[src/rtl/pipe_ctrl_pkg.sv]
`default_nettype none
// ============================================================================
//  Module   : pipe_ctrl_pkg
//  Purpose  : Shared types for the pipeline hazard sequencer. It provides the
//             sequencer state encoding, the default register-address width
//             and the bundle of stage-register control strobes.
//  Revision : 1.0 - initial release
// ============================================================================
package pipe_ctrl_pkg;

    localparam int REG_AW_DEF = 5;

    typedef enum logic [1:0] {
        ST_IDLE  = 2'd0,
        ST_RUN   = 2'd1,
        ST_DRAIN = 2'd2,
        ST_DONE  = 2'd3
    } state_t;

    // These are the control strobes that go to the stage registers.
    typedef struct packed {
        logic pc_write;
        logic if_id_stall;
        logic if_id_flush;
        logic id_ex_bubble;
        logic freeze;
    } ctrl_t;

endpackage : pipe_ctrl_pkg
`default_nettype wire

[src/rtl/pipeline_hazard_ctrl_sat_counter.sv]
`default_nettype none
// ============================================================================
//  Module   : sat_counter
//  Purpose  : Up-counter that stops at its all-ones value instead of
//             wrapping back to zero.
//  Ports    : clk_i  - clock
//             rst_i  - synchronous reset, active-low
//             inc_i  - count one event this cycle
//             cnt_o  - current count (W bits)
//  Revision : 1.0 - initial release
// ============================================================================
module sat_counter #(
    parameter int W = 16
) (
    input  logic         clk_i,
    input  logic         rst_i,
    input  logic         inc_i,
    output logic [W-1:0] cnt_o
);

    always_ff @(posedge clk_i) begin
        if (!rst_i) begin
            cnt_o <= '0;
        end else if (inc_i && (cnt_o != {W{1'b1}})) begin
            cnt_o <= cnt_o + W'(1);
        end
    end

endmodule : sat_counter
`default_nettype wire

[src/rtl/pipeline_hazard_ctrl.sv]
`default_nettype none
// ============================================================================
//  Module   : pipeline_hazard_ctrl
//  Purpose  : Central sequencer for the 5-stage pipeline. It decodes the PC
//             write-enable, the IF/ID stall and flush, the ID/EX bubble and
//             the global freeze from the current state and the hazard inputs.
//             It also sequences start, halt, drain and done, and it counts
//             stall and flush cycles.
//  Ports    : clk_i, rst_i          - clock, synchronous active-low reset
//             start_i               - begin execution (sampled in IDLE)
//             id_rs1_i, id_rs2_i    - source registers of the ID instruction
//             ex_rd_i, ex_mem_read_i- destination / load flag of EX instr.
//             branch_taken_i        - ID branch resolved taken
//             halt_i                - ID holds a halt instruction
//             mem_stall_i           - data memory busy
//             pc_write_o .. freeze_o- stage-register controls (combinational)
//             done_o                - pipeline drained after halt (registered)
//             stall_cnt_o           - load-use stall / freeze cycles
//             flush_cnt_o           - branch flush cycles
//  Revision : 1.0 - initial release
// ============================================================================
module pipeline_hazard_ctrl
    import pipe_ctrl_pkg::*;
#(
    parameter int REG_AW       = REG_AW_DEF,
    parameter int DRAIN_CYCLES = 3,
    parameter int CNT_W        = 16
) (
    input  logic              clk_i,
    input  logic              rst_i,
    input  logic              start_i,
    input  logic [REG_AW-1:0] id_rs1_i,
    input  logic [REG_AW-1:0] id_rs2_i,
    input  logic [REG_AW-1:0] ex_rd_i,
    input  logic              ex_mem_read_i,
    input  logic              branch_taken_i,
    input  logic              halt_i,
    input  logic              mem_stall_i,
    output logic              pc_write_o,
    output logic              if_id_stall_o,
    output logic              if_id_flush_o,
    output logic              id_ex_bubble_o,
    output logic              freeze_o,
    output logic              done_o,
    output logic [CNT_W-1:0]  stall_cnt_o,
    output logic [CNT_W-1:0]  flush_cnt_o
);

    // The drain counter only needs to hold DRAIN_CYCLES-1.
    localparam int DCW = (DRAIN_CYCLES > 1) ? $clog2(DRAIN_CYCLES) : 1;
    localparam logic [DCW-1:0] C_DRAIN_LOAD = DCW'(DRAIN_CYCLES - 1);

    state_t         r_state;
    logic [DCW-1:0] r_drain_cnt;
    logic           r_done;

    logic  w_load_use;
    ctrl_t w_ctrl;
    logic  w_stall_inc;
    logic  w_flush_inc;

    // A load that writes x0 never creates a hazard, because x0 is hard-wired.
    assign w_load_use = ex_mem_read_i && (ex_rd_i != '0) &&
                        ((ex_rd_i == id_rs1_i) || (ex_rd_i == id_rs2_i));

    // ------------------------------------------------------------------
    // Output decode. It is purely combinational, so every action takes
    // effect on the same clock edge as the condition that causes it.
    // ------------------------------------------------------------------
    always_comb begin
        w_ctrl      = '0;
        w_stall_inc = 1'b0;
        w_flush_inc = 1'b0;
        unique case (r_state)
            ST_IDLE: begin
                w_ctrl.if_id_flush  = 1'b1;
                w_ctrl.id_ex_bubble = 1'b1;
            end
            ST_RUN: begin
                if (mem_stall_i) begin
                    w_ctrl.freeze      = 1'b1;
                    w_ctrl.if_id_stall = 1'b1;
                    w_stall_inc        = 1'b1;
                end else if (w_load_use) begin
                    // The branch flush is held back here. The branch is
                    // resolved again next cycle, once the loaded value can
                    // be forwarded.
                    w_ctrl.if_id_stall  = 1'b1;
                    w_ctrl.id_ex_bubble = 1'b1;
                    w_stall_inc         = 1'b1;
                end else if (halt_i) begin
                    w_ctrl.if_id_flush = 1'b1;
                end else if (branch_taken_i) begin
                    w_ctrl.pc_write    = 1'b1;
                    w_ctrl.if_id_flush = 1'b1;
                    w_flush_inc        = 1'b1;
                end else begin
                    w_ctrl.pc_write = 1'b1;
                end
            end
            ST_DRAIN: begin
                w_ctrl.if_id_flush  = 1'b1;
                w_ctrl.id_ex_bubble = 1'b1;
                w_ctrl.freeze       = mem_stall_i;
                w_stall_inc         = mem_stall_i;
            end
            default: begin
                // In DONE the pipeline keeps the drained outputs, and the
                // counters no longer advance.
                w_ctrl.if_id_flush  = 1'b1;
                w_ctrl.id_ex_bubble = 1'b1;
                w_ctrl.freeze       = mem_stall_i;
            end
        endcase
    end

    assign pc_write_o     = w_ctrl.pc_write;
    assign if_id_stall_o  = w_ctrl.if_id_stall;
    assign if_id_flush_o  = w_ctrl.if_id_flush;
    assign id_ex_bubble_o = w_ctrl.id_ex_bubble;
    assign freeze_o       = w_ctrl.freeze;
    assign done_o         = r_done;

    // ------------------------------------------------------------------
    // Sequencer with the drain down-counter and the registered done flag
    // ------------------------------------------------------------------
    always_ff @(posedge clk_i) begin
        if (!rst_i) begin
            r_state     <= ST_IDLE;
            r_drain_cnt <= '0;
            r_done      <= 1'b0;
        end else begin
            unique case (r_state)
                ST_IDLE: begin
                    if (start_i) begin
                        r_state <= ST_RUN;
                    end
                end
                ST_RUN: begin
                    if (!mem_stall_i && !w_load_use && halt_i) begin
                        r_state     <= ST_DRAIN;
                        r_drain_cnt <= C_DRAIN_LOAD;
                    end
                end
                ST_DRAIN: begin
                    // Frozen cycles do not count toward the drain.
                    if (!mem_stall_i) begin
                        if (r_drain_cnt == '0) begin
                            r_state <= ST_DONE;
                            r_done  <= 1'b1;
                        end else begin
                            r_drain_cnt <= r_drain_cnt - DCW'(1);
                        end
                    end
                end
                default: begin
                    r_done <= 1'b1;
                end
            endcase
        end
    end

    sat_counter #(.W(CNT_W)) u_stall_cnt (
        .clk_i (clk_i),
        .rst_i (rst_i),
        .inc_i (w_stall_inc),
        .cnt_o (stall_cnt_o)
    );

    sat_counter #(.W(CNT_W)) u_flush_cnt (
        .clk_i (clk_i),
        .rst_i (rst_i),
        .inc_i (w_flush_inc),
        .cnt_o (flush_cnt_o)
    );

endmodule : pipeline_hazard_ctrl
`default_nettype wire

[config.mk]
export PLATFORM = asap7
export DESIGN_NAME = pipeline_hazard_ctrl
export DESIGN_NICKNAME = d
export VERILOG_FILES = /design/src/rtl/pipe_ctrl_pkg.sv /design/src/rtl/pipeline_hazard_ctrl_sat_counter.sv /design/src/rtl/pipeline_hazard_ctrl.sv
export SDC_FILE = /design/constraint.sdc
export NUM_CORES = 1
export LEC_CHECK = 0
export ABC_AREA = 1
export BUFFER_PORTS_ARGS = -buffer_cell BUFx2_ASAP7_75t_R
export CELL_PAD_IN_SITES_DETAIL_PLACEMENT = 1
export CELL_PAD_IN_SITES_GLOBAL_PLACEMENT = 2
export CORE_UTILIZATION = 33
export CORNER = TC
export CTS_CLUSTER_DIAMETER = 15
export CTS_CLUSTER_SIZE = 24
export DETAILED_ROUTE_END_ITERATION = 10
export PLACE_DENSITY_LB_ADDON = 0.1
export SLEW_MARGIN = 20
export SYNTH_ARGS = -nofsm -noshare
export SYNTH_HDL_FRONTEND = slang
export SYNTH_SLANG_ARGS = --single-unit
[constraint.sdc]
# times in ps, capacitances in fF
create_clock -name clk_i -period 320 [get_ports clk_i]
set_clock_uncertainty 10 [all_clocks]
set_input_delay 64 -clock clk_i [delete_from_list [all_inputs] [get_ports clk_i]]
set_output_delay 64 -clock clk_i [all_outputs]
set_load 5 [all_outputs]
==> results of run 1 <==
synth_stat cells (all sizes together):
master | n | area [sq um]
AOI21 | 31 | 3.616
AO21 | 5 | 0.4374
OA21 | 7 | 0.7144
AND2 | 5 | 0.4374
AND3 | 13 | 1.137
XNOR2 | 7 | 1.123
AOI211 | 2 | 0.3499
INV | 55 | 2.537
OAI21 | 13 | 1.516
XOR2 | 27 | 4.330
NAND2 | 48 | 5.074
OR3 | 2 | 0.1750
AND4 | 2 | 0.2041
DFFHQN | 37 | 10.79
NOR2 | 35 | 3.412
NOR3 | 2 | 0.3208
NAND3 | 21 | 3.368
BUF | 9 | 0.9914
layout make-up:
type                       instances  area (sq um)  area share (%)
inverter                          55         2.552           4.828
clock buffer                       8        0.9477           1.793
sequential                        37         10.79           20.41
tap                               80         2.333           4.414
multi-input combinational        220         26.97           51.03
timing repair buffer             107         9.258           17.52
state kept, by name, indices dropped and copies added, names as in the netlist:
| name | flops |
|---|---|
| u_stall_cnt.cnt_o | 16 |
| r_drain_cnt | 2 |
| u_flush_cnt.cnt_o | 16 |
| r_state | 2 |
| done_o | 1 |
worst max-delay path: stages, from the launching register on:
cell and delay, ps:
DFFHQNx1 70, INVx1 24, AND3x4 33, INVx1 14, OA21x2 27, BUFx6f 20
per-stage QoR:
stage	cells	setup TNS, ps	util [%]
after floorplan	321	-930.4	-
after global routing	507	-139.1	44.42
after detailed placement	489	-329.3	42.19
after global placement	489	-285.9	42.19
after CTS	505	-2.165	43.98
final	507	-0.1490	44.42
metal layers:
layer | up-vias | share of wire [%] | track usage, %
M7 | - | 0 | 0
M6 | 0 | 0 | 0
M5 | 0 | 4.0 | 1.932
M4 | 34 | 6.1 | 2.322
M3 | 81 | 47 | 11.46
M2 | 1440 | 43 | 12.66
M1 | 1210 | - | -
logic make-up after synthesis:
kind of cell,count (synthesis),synth area share [%]
and+or+nand+nor,128,34.86
buffers and inverters,64,8.705
AOI/OAI and AO/OA,58,16.37
DFF,37,26.62
xor gates and xnor gates,34,13.45
report_power, final:
part	internal, mW	switching (mW)	total, mW
combinational	0.110	0.139	0.250
sequential	0.159	0.0107	0.170
clock	0.0527	0.0483	0.101
how the worst max path moves through the flow:
stage                                                  from                            endpoint  slack (ps)  depth (start not counted)
after floorplan           u_flush_cnt.cnt_o[0]$_SDFFE_PN0P_  u_flush_cnt.cnt_o[10]$_SDFFE_PN0P_         -37                         12
after global placement                           ex_rd_i[4]   u_stall_cnt.cnt_o[7]$_SDFFE_PN0P_         -18                         10
after detailed placement                         ex_rd_i[4]   u_stall_cnt.cnt_o[7]$_SDFFE_PN0P_         -20                         10
after CTS                 u_stall_cnt.cnt_o[1]$_SDFFE_PN0P_   u_stall_cnt.cnt_o[6]$_SDFFE_PN0P_          -2                         12
after global routing      u_stall_cnt.cnt_o[1]$_SDFFE_PN0P_   u_stall_cnt.cnt_o[6]$_SDFFE_PN0P_         -14                         12
final                               r_state[0]$_SDFFE_PN0P_                       if_id_flush_o        -0.1                          5
timing repair:
| action | 4_1_cts | 5_1_grt |
|---|---|---|
| hold buffers | 0 | 0 |
| pin swaps | 5 | 10 |
| gates resized for setup | 10 | 5 |
| endpoints found under the setup margin | 16 | 31 |
| setup buffers | 8 | 4 |
==> results.tsv, run 1 <==
stage	metric	value	unit
worst_setup_path	rr_worst_depth	12	
sta	worst_pin_slew	78.21	ps
sta	rsz0062_at_grt	true	
synthesis	ys_seq_area_share	26.62	%
worst_hold_path	hold_depth	1	
synthesis	yosysWarnings	1	
routing	drt_iter0_drc	22	
grt	grt_first_pass_wirelength	1.280	mm
grt	first_global_vias	2964	
routing	vias	2765	
pwr	ir_drop	3.051	mV
sta	relSlewSlack	75.56	%
worst_setup_path	r2r_end	u_stall_cnt.cnt_o[6]$_SDFFE_PN0P_	
placed_design	dp_slack	-20.01	ps
worst_setup_path	critPathKind	reg -> out	
cells_and_area	final_area	52.85	sq um
placed_design	dp_hpwl	634	microns
sta	whs	43.85	ps
sta	finalMaxSlewViolations	0	
clock_tree	cts.sinks	37	
worst_setup_path	path_max_fanout	5	
placed_design	gp_congestion	0.5084	
floorplanning	fp-row-count	40	
clock_tree	cts.path.max_buffers	2	
worst_hold_path	hp-class	reg -> reg	
grt	grt.total_usage	5.802	%
clock_tree	cts-root-buf	BUFx4	
routing	avgRoutedWirePerCell	1.483	microns
cells_and_area	fin_nets	448	
synthesis	syn_area	40.53	sq um
worst_setup_path	r2r_start	u_stall_cnt.cnt_o[1]$_SDFFE_PN0P_	
cells_and_area	antenna_cells	0	
synthesis	ys_ff_latch	37	
status	violations	negative setup slack	
routing	wl_m2	321	microns
synthesis	netlist_instances	321	
sta	fin_ws	-0.1490	ps
routing	via_per_inst	5.454	
status	status	finished, violations left	
floorplanning	start_util	34.07	%
floorplanning	ios	60	
routing	wirelength	752	microns
worst_setup_path	ff2ff_setup_slack	0.9	ps
clock_tree	htree_levels	2	
pwr	p_leak	52.38	nW
sta	fmax	3124	MHz
cells_and_area	drive_above_1_share	47.07	%
worst_hold_path	hold_end	done_o$_SDFFE_PN0P_	
routing	route.m4.wl	46	microns
sta	finalHoldViolCount	0	
floorplanning	core_area	119.0	sq um
placed_design	dpl_cell_area	50.20	sq um
synthesis	syn_area_per_cell	0.1263	sq um
grt	grt_max_degree	18	
sta	fin_crit	320.1	ps
cells_and_area	fillers	810	
synthesis	yosys.cell_types.count	26	
cells_and_area	final_cell_mix	BUFx2, INVx1, BUFx3	
routing	final_antenna_net_count	0	
floorplanning	die_h	13.08	microns
pwr	power.density	9844	nW/um^2
worst_setup_path	critPathArrivalTime	246	ps
job	max-cap-violations	0	
routing	drtPass1Iterations	2	
worst_setup_path	required	246	ps
sta	timing.final.crit_share	100.0	%
worst_setup_path	critPathLaunchType	flip-flop	
clock_tree	cts_tree	done	
pwr	p_total	520.3	uW
cells_and_area	mostFrequentLayoutCell	BUFx2	
sta	setup_viol	1	
clock_tree	clk_transition_reported_paths	23	ps
floorplanning	die_w	13.08	microns
clock_tree	insertion_delay	57	ps
synthesis	synth_nets	343	
floorplanning	dieArea	171.1	sq um
cells_and_area	syn_to_final_growth	30.40	%
worst_setup_path	crit_path_end_kind	output pin	
worst_hold_path	min_from	done_o$_SDFFE_PN0P_	
placed_design	place.port_buffers	59	
routing	drc	0	
grt	globalRoute.totalOverflow	0	
clock_tree	cts_buffers	5	
routing	wl_m3	353	microns
(Power assumes the default switching activity.)
==> inputs of run 2 (changes only) <==
--- a/config.mk
+++ b/config.mk
@@ -9,7 +9,7 @@
 export BUFFER_PORTS_ARGS = -buffer_cell BUFx2_ASAP7_75t_R
 export CELL_PAD_IN_SITES_DETAIL_PLACEMENT = 1
 export CELL_PAD_IN_SITES_GLOBAL_PLACEMENT = 2
-export CORE_UTILIZATION = 33
+export CORE_UTILIZATION = 36
 export CORNER = TC
 export CTS_CLUSTER_DIAMETER = 15
 export CTS_CLUSTER_SIZE = 24
==> constraint.sdc (replaced) <==
# times in ps, capacitances in fF
create_clock -name clk_i -period 325 [get_ports clk_i]
set_clock_uncertainty 10 [all_clocks]
set_input_delay 65 -clock clk_i [delete_from_list [all_inputs] [get_ports clk_i]]
set_output_delay 65 -clock clk_i [all_outputs]
set_load 5 [all_outputs]
==> run 2 against run 1 <==
The run now ends clean; combinational power about the same; flip-flop and latch count is the same; sequential share of layout area about the same; count of clock-buffer cells in the layout unchanged; critical path depth is 8 higher; clock power grew 21%; die area is 7.1% lower; worst hold slack worse by 9.3 ps; first-iteration DRC count increased by 23%; register-to-register slack gained 8 ps; utilization up 3.1 points; critical path type is now reg -> reg; critical endpoint is now u_stall_cnt.cnt_o[6]$_SDFFE_PN0P_.
==> results.tsv, run 2 (synthesized netlist as in run 1, its figures left out) <==
stage	metric	value	unit	change
floorplanning	dieArea	159.0	sq um	was 171.1 sq um
worst_setup_path	endpoint	u_stall_cnt.cnt_o[6]$_SDFFE_PN0P_		was if_id_flush_o
placed_design	dp_slack	-9.132	ps	was -20.01 ps
worst_hold_path	hp-class	in -> reg		was reg -> reg
placed_design	dp_hpwl	626.7	microns	was 634 microns
sta	setup_viol	0		was 1
placed_design	dp.cells	484		was 489
cells_and_area	utilization	47.48	%	was 44.42%
sta	fmax	3161	MHz	
pwr	power_switching	201.1	uW	was 198.3 uW
worst_hold_path	min_from	rst_i		was done_o$_SDFFE_PN0P_
routing	vias	2793		was 2,765
sta	rsz0062_at_grt	true		unchanged
routing	avgRoutedWirePerCell	1.543	microns	was 1.483 microns
cells_and_area	mostFrequentLayoutCell	BUFx2		unchanged
sta	fin_ws	8.657	ps	was -0.1490 ps
worst_setup_path	cp_top_family	simple AND/OR/NAND/NOR gates		was flip-flops
grt	grt_first_pass_wirelength	1.310	mm	was 1.280 mm
clock_tree	htree_levels	2		unchanged
routing	drc	0		unchanged
pwr	ir_drop	3.708	mV	was 3.051 mV
worst_setup_path	ff2ff_setup_slack	9	ps	was 0.9 ps
pwr	p_total	542.2	uW	was 520.3 uW
sta	worst_pin_slew	76.22	ps	was 78.21 ps
sta	relSlewSlack	76.18	%	was 75.56%
worst_setup_path	cp_slowest_stage_delay	69	ps	was 70 ps
clock_tree	cts.path.max_buffers	2		unchanged
worst_setup_path	crit_path_end_kind	flip-flop		was output pin
sta	finalMaxSlewViolations	0		unchanged
sta	fin_crit	316.3	ps	
routing	wl_m2	326	microns	was 321 microns
cells_and_area	syn_to_final_growth	30.54	%	was 30.40%
clock_tree	cts.sinks	37		unchanged
worst_setup_path	cpMostUsedCell	NOR2x2		was INVx1
clock_tree	insertion_delay	56	ps	was 57 ps
pwr	power.density	10250	nW/um^2	was 9844 nW/um^2
sta	finalHoldViolCount	0		unchanged
worst_setup_path	rr_worst_depth	13		was 12
routing	final_antenna_net_count	0		unchanged
floorplanning	fp-row-count	39		was 40
worst_setup_path	startpoint	u_stall_cnt.cnt_o[0]$_SDFFE_PN0P_		was r_state[0]$_SDFFE_PN0P_
clock_tree	clk_transition_reported_paths	42	ps	was 23 ps
grt	grt.total_usage	6.205	%	was 5.802%
worst_setup_path	critPathKind	reg -> reg		was reg -> out
routing	wirelength	776	microns	was 752 microns
clock_tree	cts_hold_buf	0		unchanged
worst_setup_path	cpMaxStageDelayCell	DFFHQNx1		unchanged
cells_and_area	fin_nets	446		was 448
pwr	p_leak	52.82	nW	was 52.38 nW
status	status	complete, no violations		was finished, violations left
routing	drtPass1Iterations	2		unchanged
worst_setup_path	required	364	ps	was 246 ps
job	max-cap-violations	0		unchanged
sta	whs	34.56	ps	was 43.85 ps
cells_and_area	drive_above_1_share	47.76	%	was 47.07%
clock_tree	cts-root-buf	BUFx2		was BUFx4
floorplanning	core_area	111.5	sq um	was 119.0 sq um
pwr	p_comb_share	46.6	%	was 48.0%
grt	first_global_vias	2962		was 2,964
worst_setup_path	worst-path-buf-inv	2		was 3
floorplanning	ios	60		unchanged
grt	grt_max_degree	16		was 18
worst_setup_path	path_max_fanout	7		was 5
pwr	power.internal	341.1	uW	was 321.9 uW
grt	globalRoute.totalOverflow	0		unchanged
worst_setup_path	path_cells	NOR2x2, NAND2x2, NOR2x2, NAND2x2, NOR2x2, NAND2x2, NOR2x2, NAND2x2, OAI21x1, BUFx6f, BUFx12f, OA21x2, NOR2x2		was INVx1, AND3x4, INVx1, OA21x2, BUFx6f
cells_and_area	reg_top3	u_flush_cnt.cnt_o x16, u_stall_cnt.cnt_o x16		unchanged
routing	drt_iter0_drc	27		was 22
routing	via_per_inst	5.553		was 5.454
cells_and_area	fillers	777		was 810
floorplanning	die_h	12.61	microns	was 13.08 microns
routing	wl_m3	385	microns	was 353 microns
worst_setup_path	path_depth	13		was 5
routing	route.m4.wl	36	microns	was 46 microns
cells_and_area	antenna_cells	0		unchanged
worst_setup_path	critPathLaunchType	flip-flop		unchanged
worst_setup_path	r2r_start	u_stall_cnt.cnt_o[0]$_SDFFE_PN0P_		was u_stall_cnt.cnt_o[1]$_SDFFE_PN0P_
clock_tree	cts_buffers	5		unchanged
floorplanning	die_w	12.61	microns	was 13.08 microns
sta	timing.final.crit_share	97.34	%	
pwr	power.share.switching	37.09	%	was 38.11%
placed_design	gp_congestion	0.5103		was 0.5084
floorplanning	start_util	36.37	%	was 34.07%
worst_setup_path	r2r_end	u_stall_cnt.cnt_o[6]$_SDFFE_PN0P_		unchanged
cells_and_area	final_cell_mix	BUFx2, INVx1, BUFx3		unchanged
worst_setup_path	critPathArrivalTime	356	ps	was 246 ps
placed_design	place.port_buffers	59		unchanged
clock_tree	cts_tree	done		unchanged
cells_and_area	fin_cells	503		was 507
pwr	power.share.clock	22.5	%	was 19.4%
pwr	seq_power_share	30.9	%	was 32.6%
[run 2: cell count changes in the layout (fill, tap and decap cells not counted), moves of 2 or more]
| cell | delta |
|---|---|
| BUFx3 | +3 |
| NAND2x2 | -4 |
| BUFx4 | -5 |
| NOR2x1 | -2 |
| INVx2 | +3 |
| NAND2x1 | +4 |
| INVx1 | -4 |
| NOR2x2 | +2 |
[run 2: final cells by class]
type | count | area [sq um] | share of cell area [%]
clock buffer | 8 | 1.210 | 2.287
multi-input combinational | 220 | 26.87 | 50.79
timing repair buffer | 105 | 9.127 | 17.25
inverter | 55 | 2.624 | 4.960
sequential | 37 | 10.80 | 20.42
tap | 78 | 2.274 | 4.299
[run 2: metal layers]
metal  track usage, %  part of all wire [%]  vias to the layer above
M5              1.937                   3.6                        0
M7                  0                     0                        -
M2              13.30                    42                     1470
M4              2.121                   4.6                       40
M3              12.84                    50                       77
M6                  0                     0                        0
M1                  -                     -                     1206
[run 2: worst min path at each step]
| stage | to | cells past startpoint | slack, ps |
|---|---|---|---|
| floorplan | done_o$_SDFFE_PN0P_ | 1 | 42 |
| global placement | done_o$_SDFFE_PN0P_ | 1 | 43 |
| detailed placement | done_o$_SDFFE_PN0P_ | 1 | 44 |
| CTS | u_stall_cnt.cnt_o[5]$_SDFFE_PN0P_ | 3 | 34 |
| global route | u_stall_cnt.cnt_o[5]$_SDFFE_PN0P_ | 3 | 35 |
| finish | u_flush_cnt.cnt_o[0]$_SDFFE_PN0P_ | 3 | 35 |
[run 2: timing repair]
action                     in CTS  in global routing
setup buffers                   6                  7
setup endpoints to repair       9                 30
resized for setup              14                 14
pin swaps                       6                 17
[run 2: per-stage QoR]
step / instance area, sq um / setup TNS (ps)
after detailed placement: 49.88 / -140.1
after CTS: 52.08 / -0.1240
final: 52.91 / 0
after floorplan: 40.85 / -785.4
after global placement: 49.88 / -62.97
after global routing: 52.91 / -32.38
[run 2: worst register-to-register path, delay by kind of cell, from the launching register on]
family	cells	stage delay (ps)
AOI/OAI and AO/OA	2	39
buffers and inverters	2	47
DFF	1	69
and+or+nand+nor	9	145
[run 2: power groups by stage]
stage | sequential (mW) | combinational, mW | clock, mW
floorplan | 0.175 | 0.165 | 0
global placement | 0.173 | 0.224 | 0
detailed placement | 0.173 | 0.225 | 0
CTS | 0.167 | 0.244 | 0.124
global route | 0.169 | 0.264 | 0.128
finish | 0.168 | 0.252 | 0.122
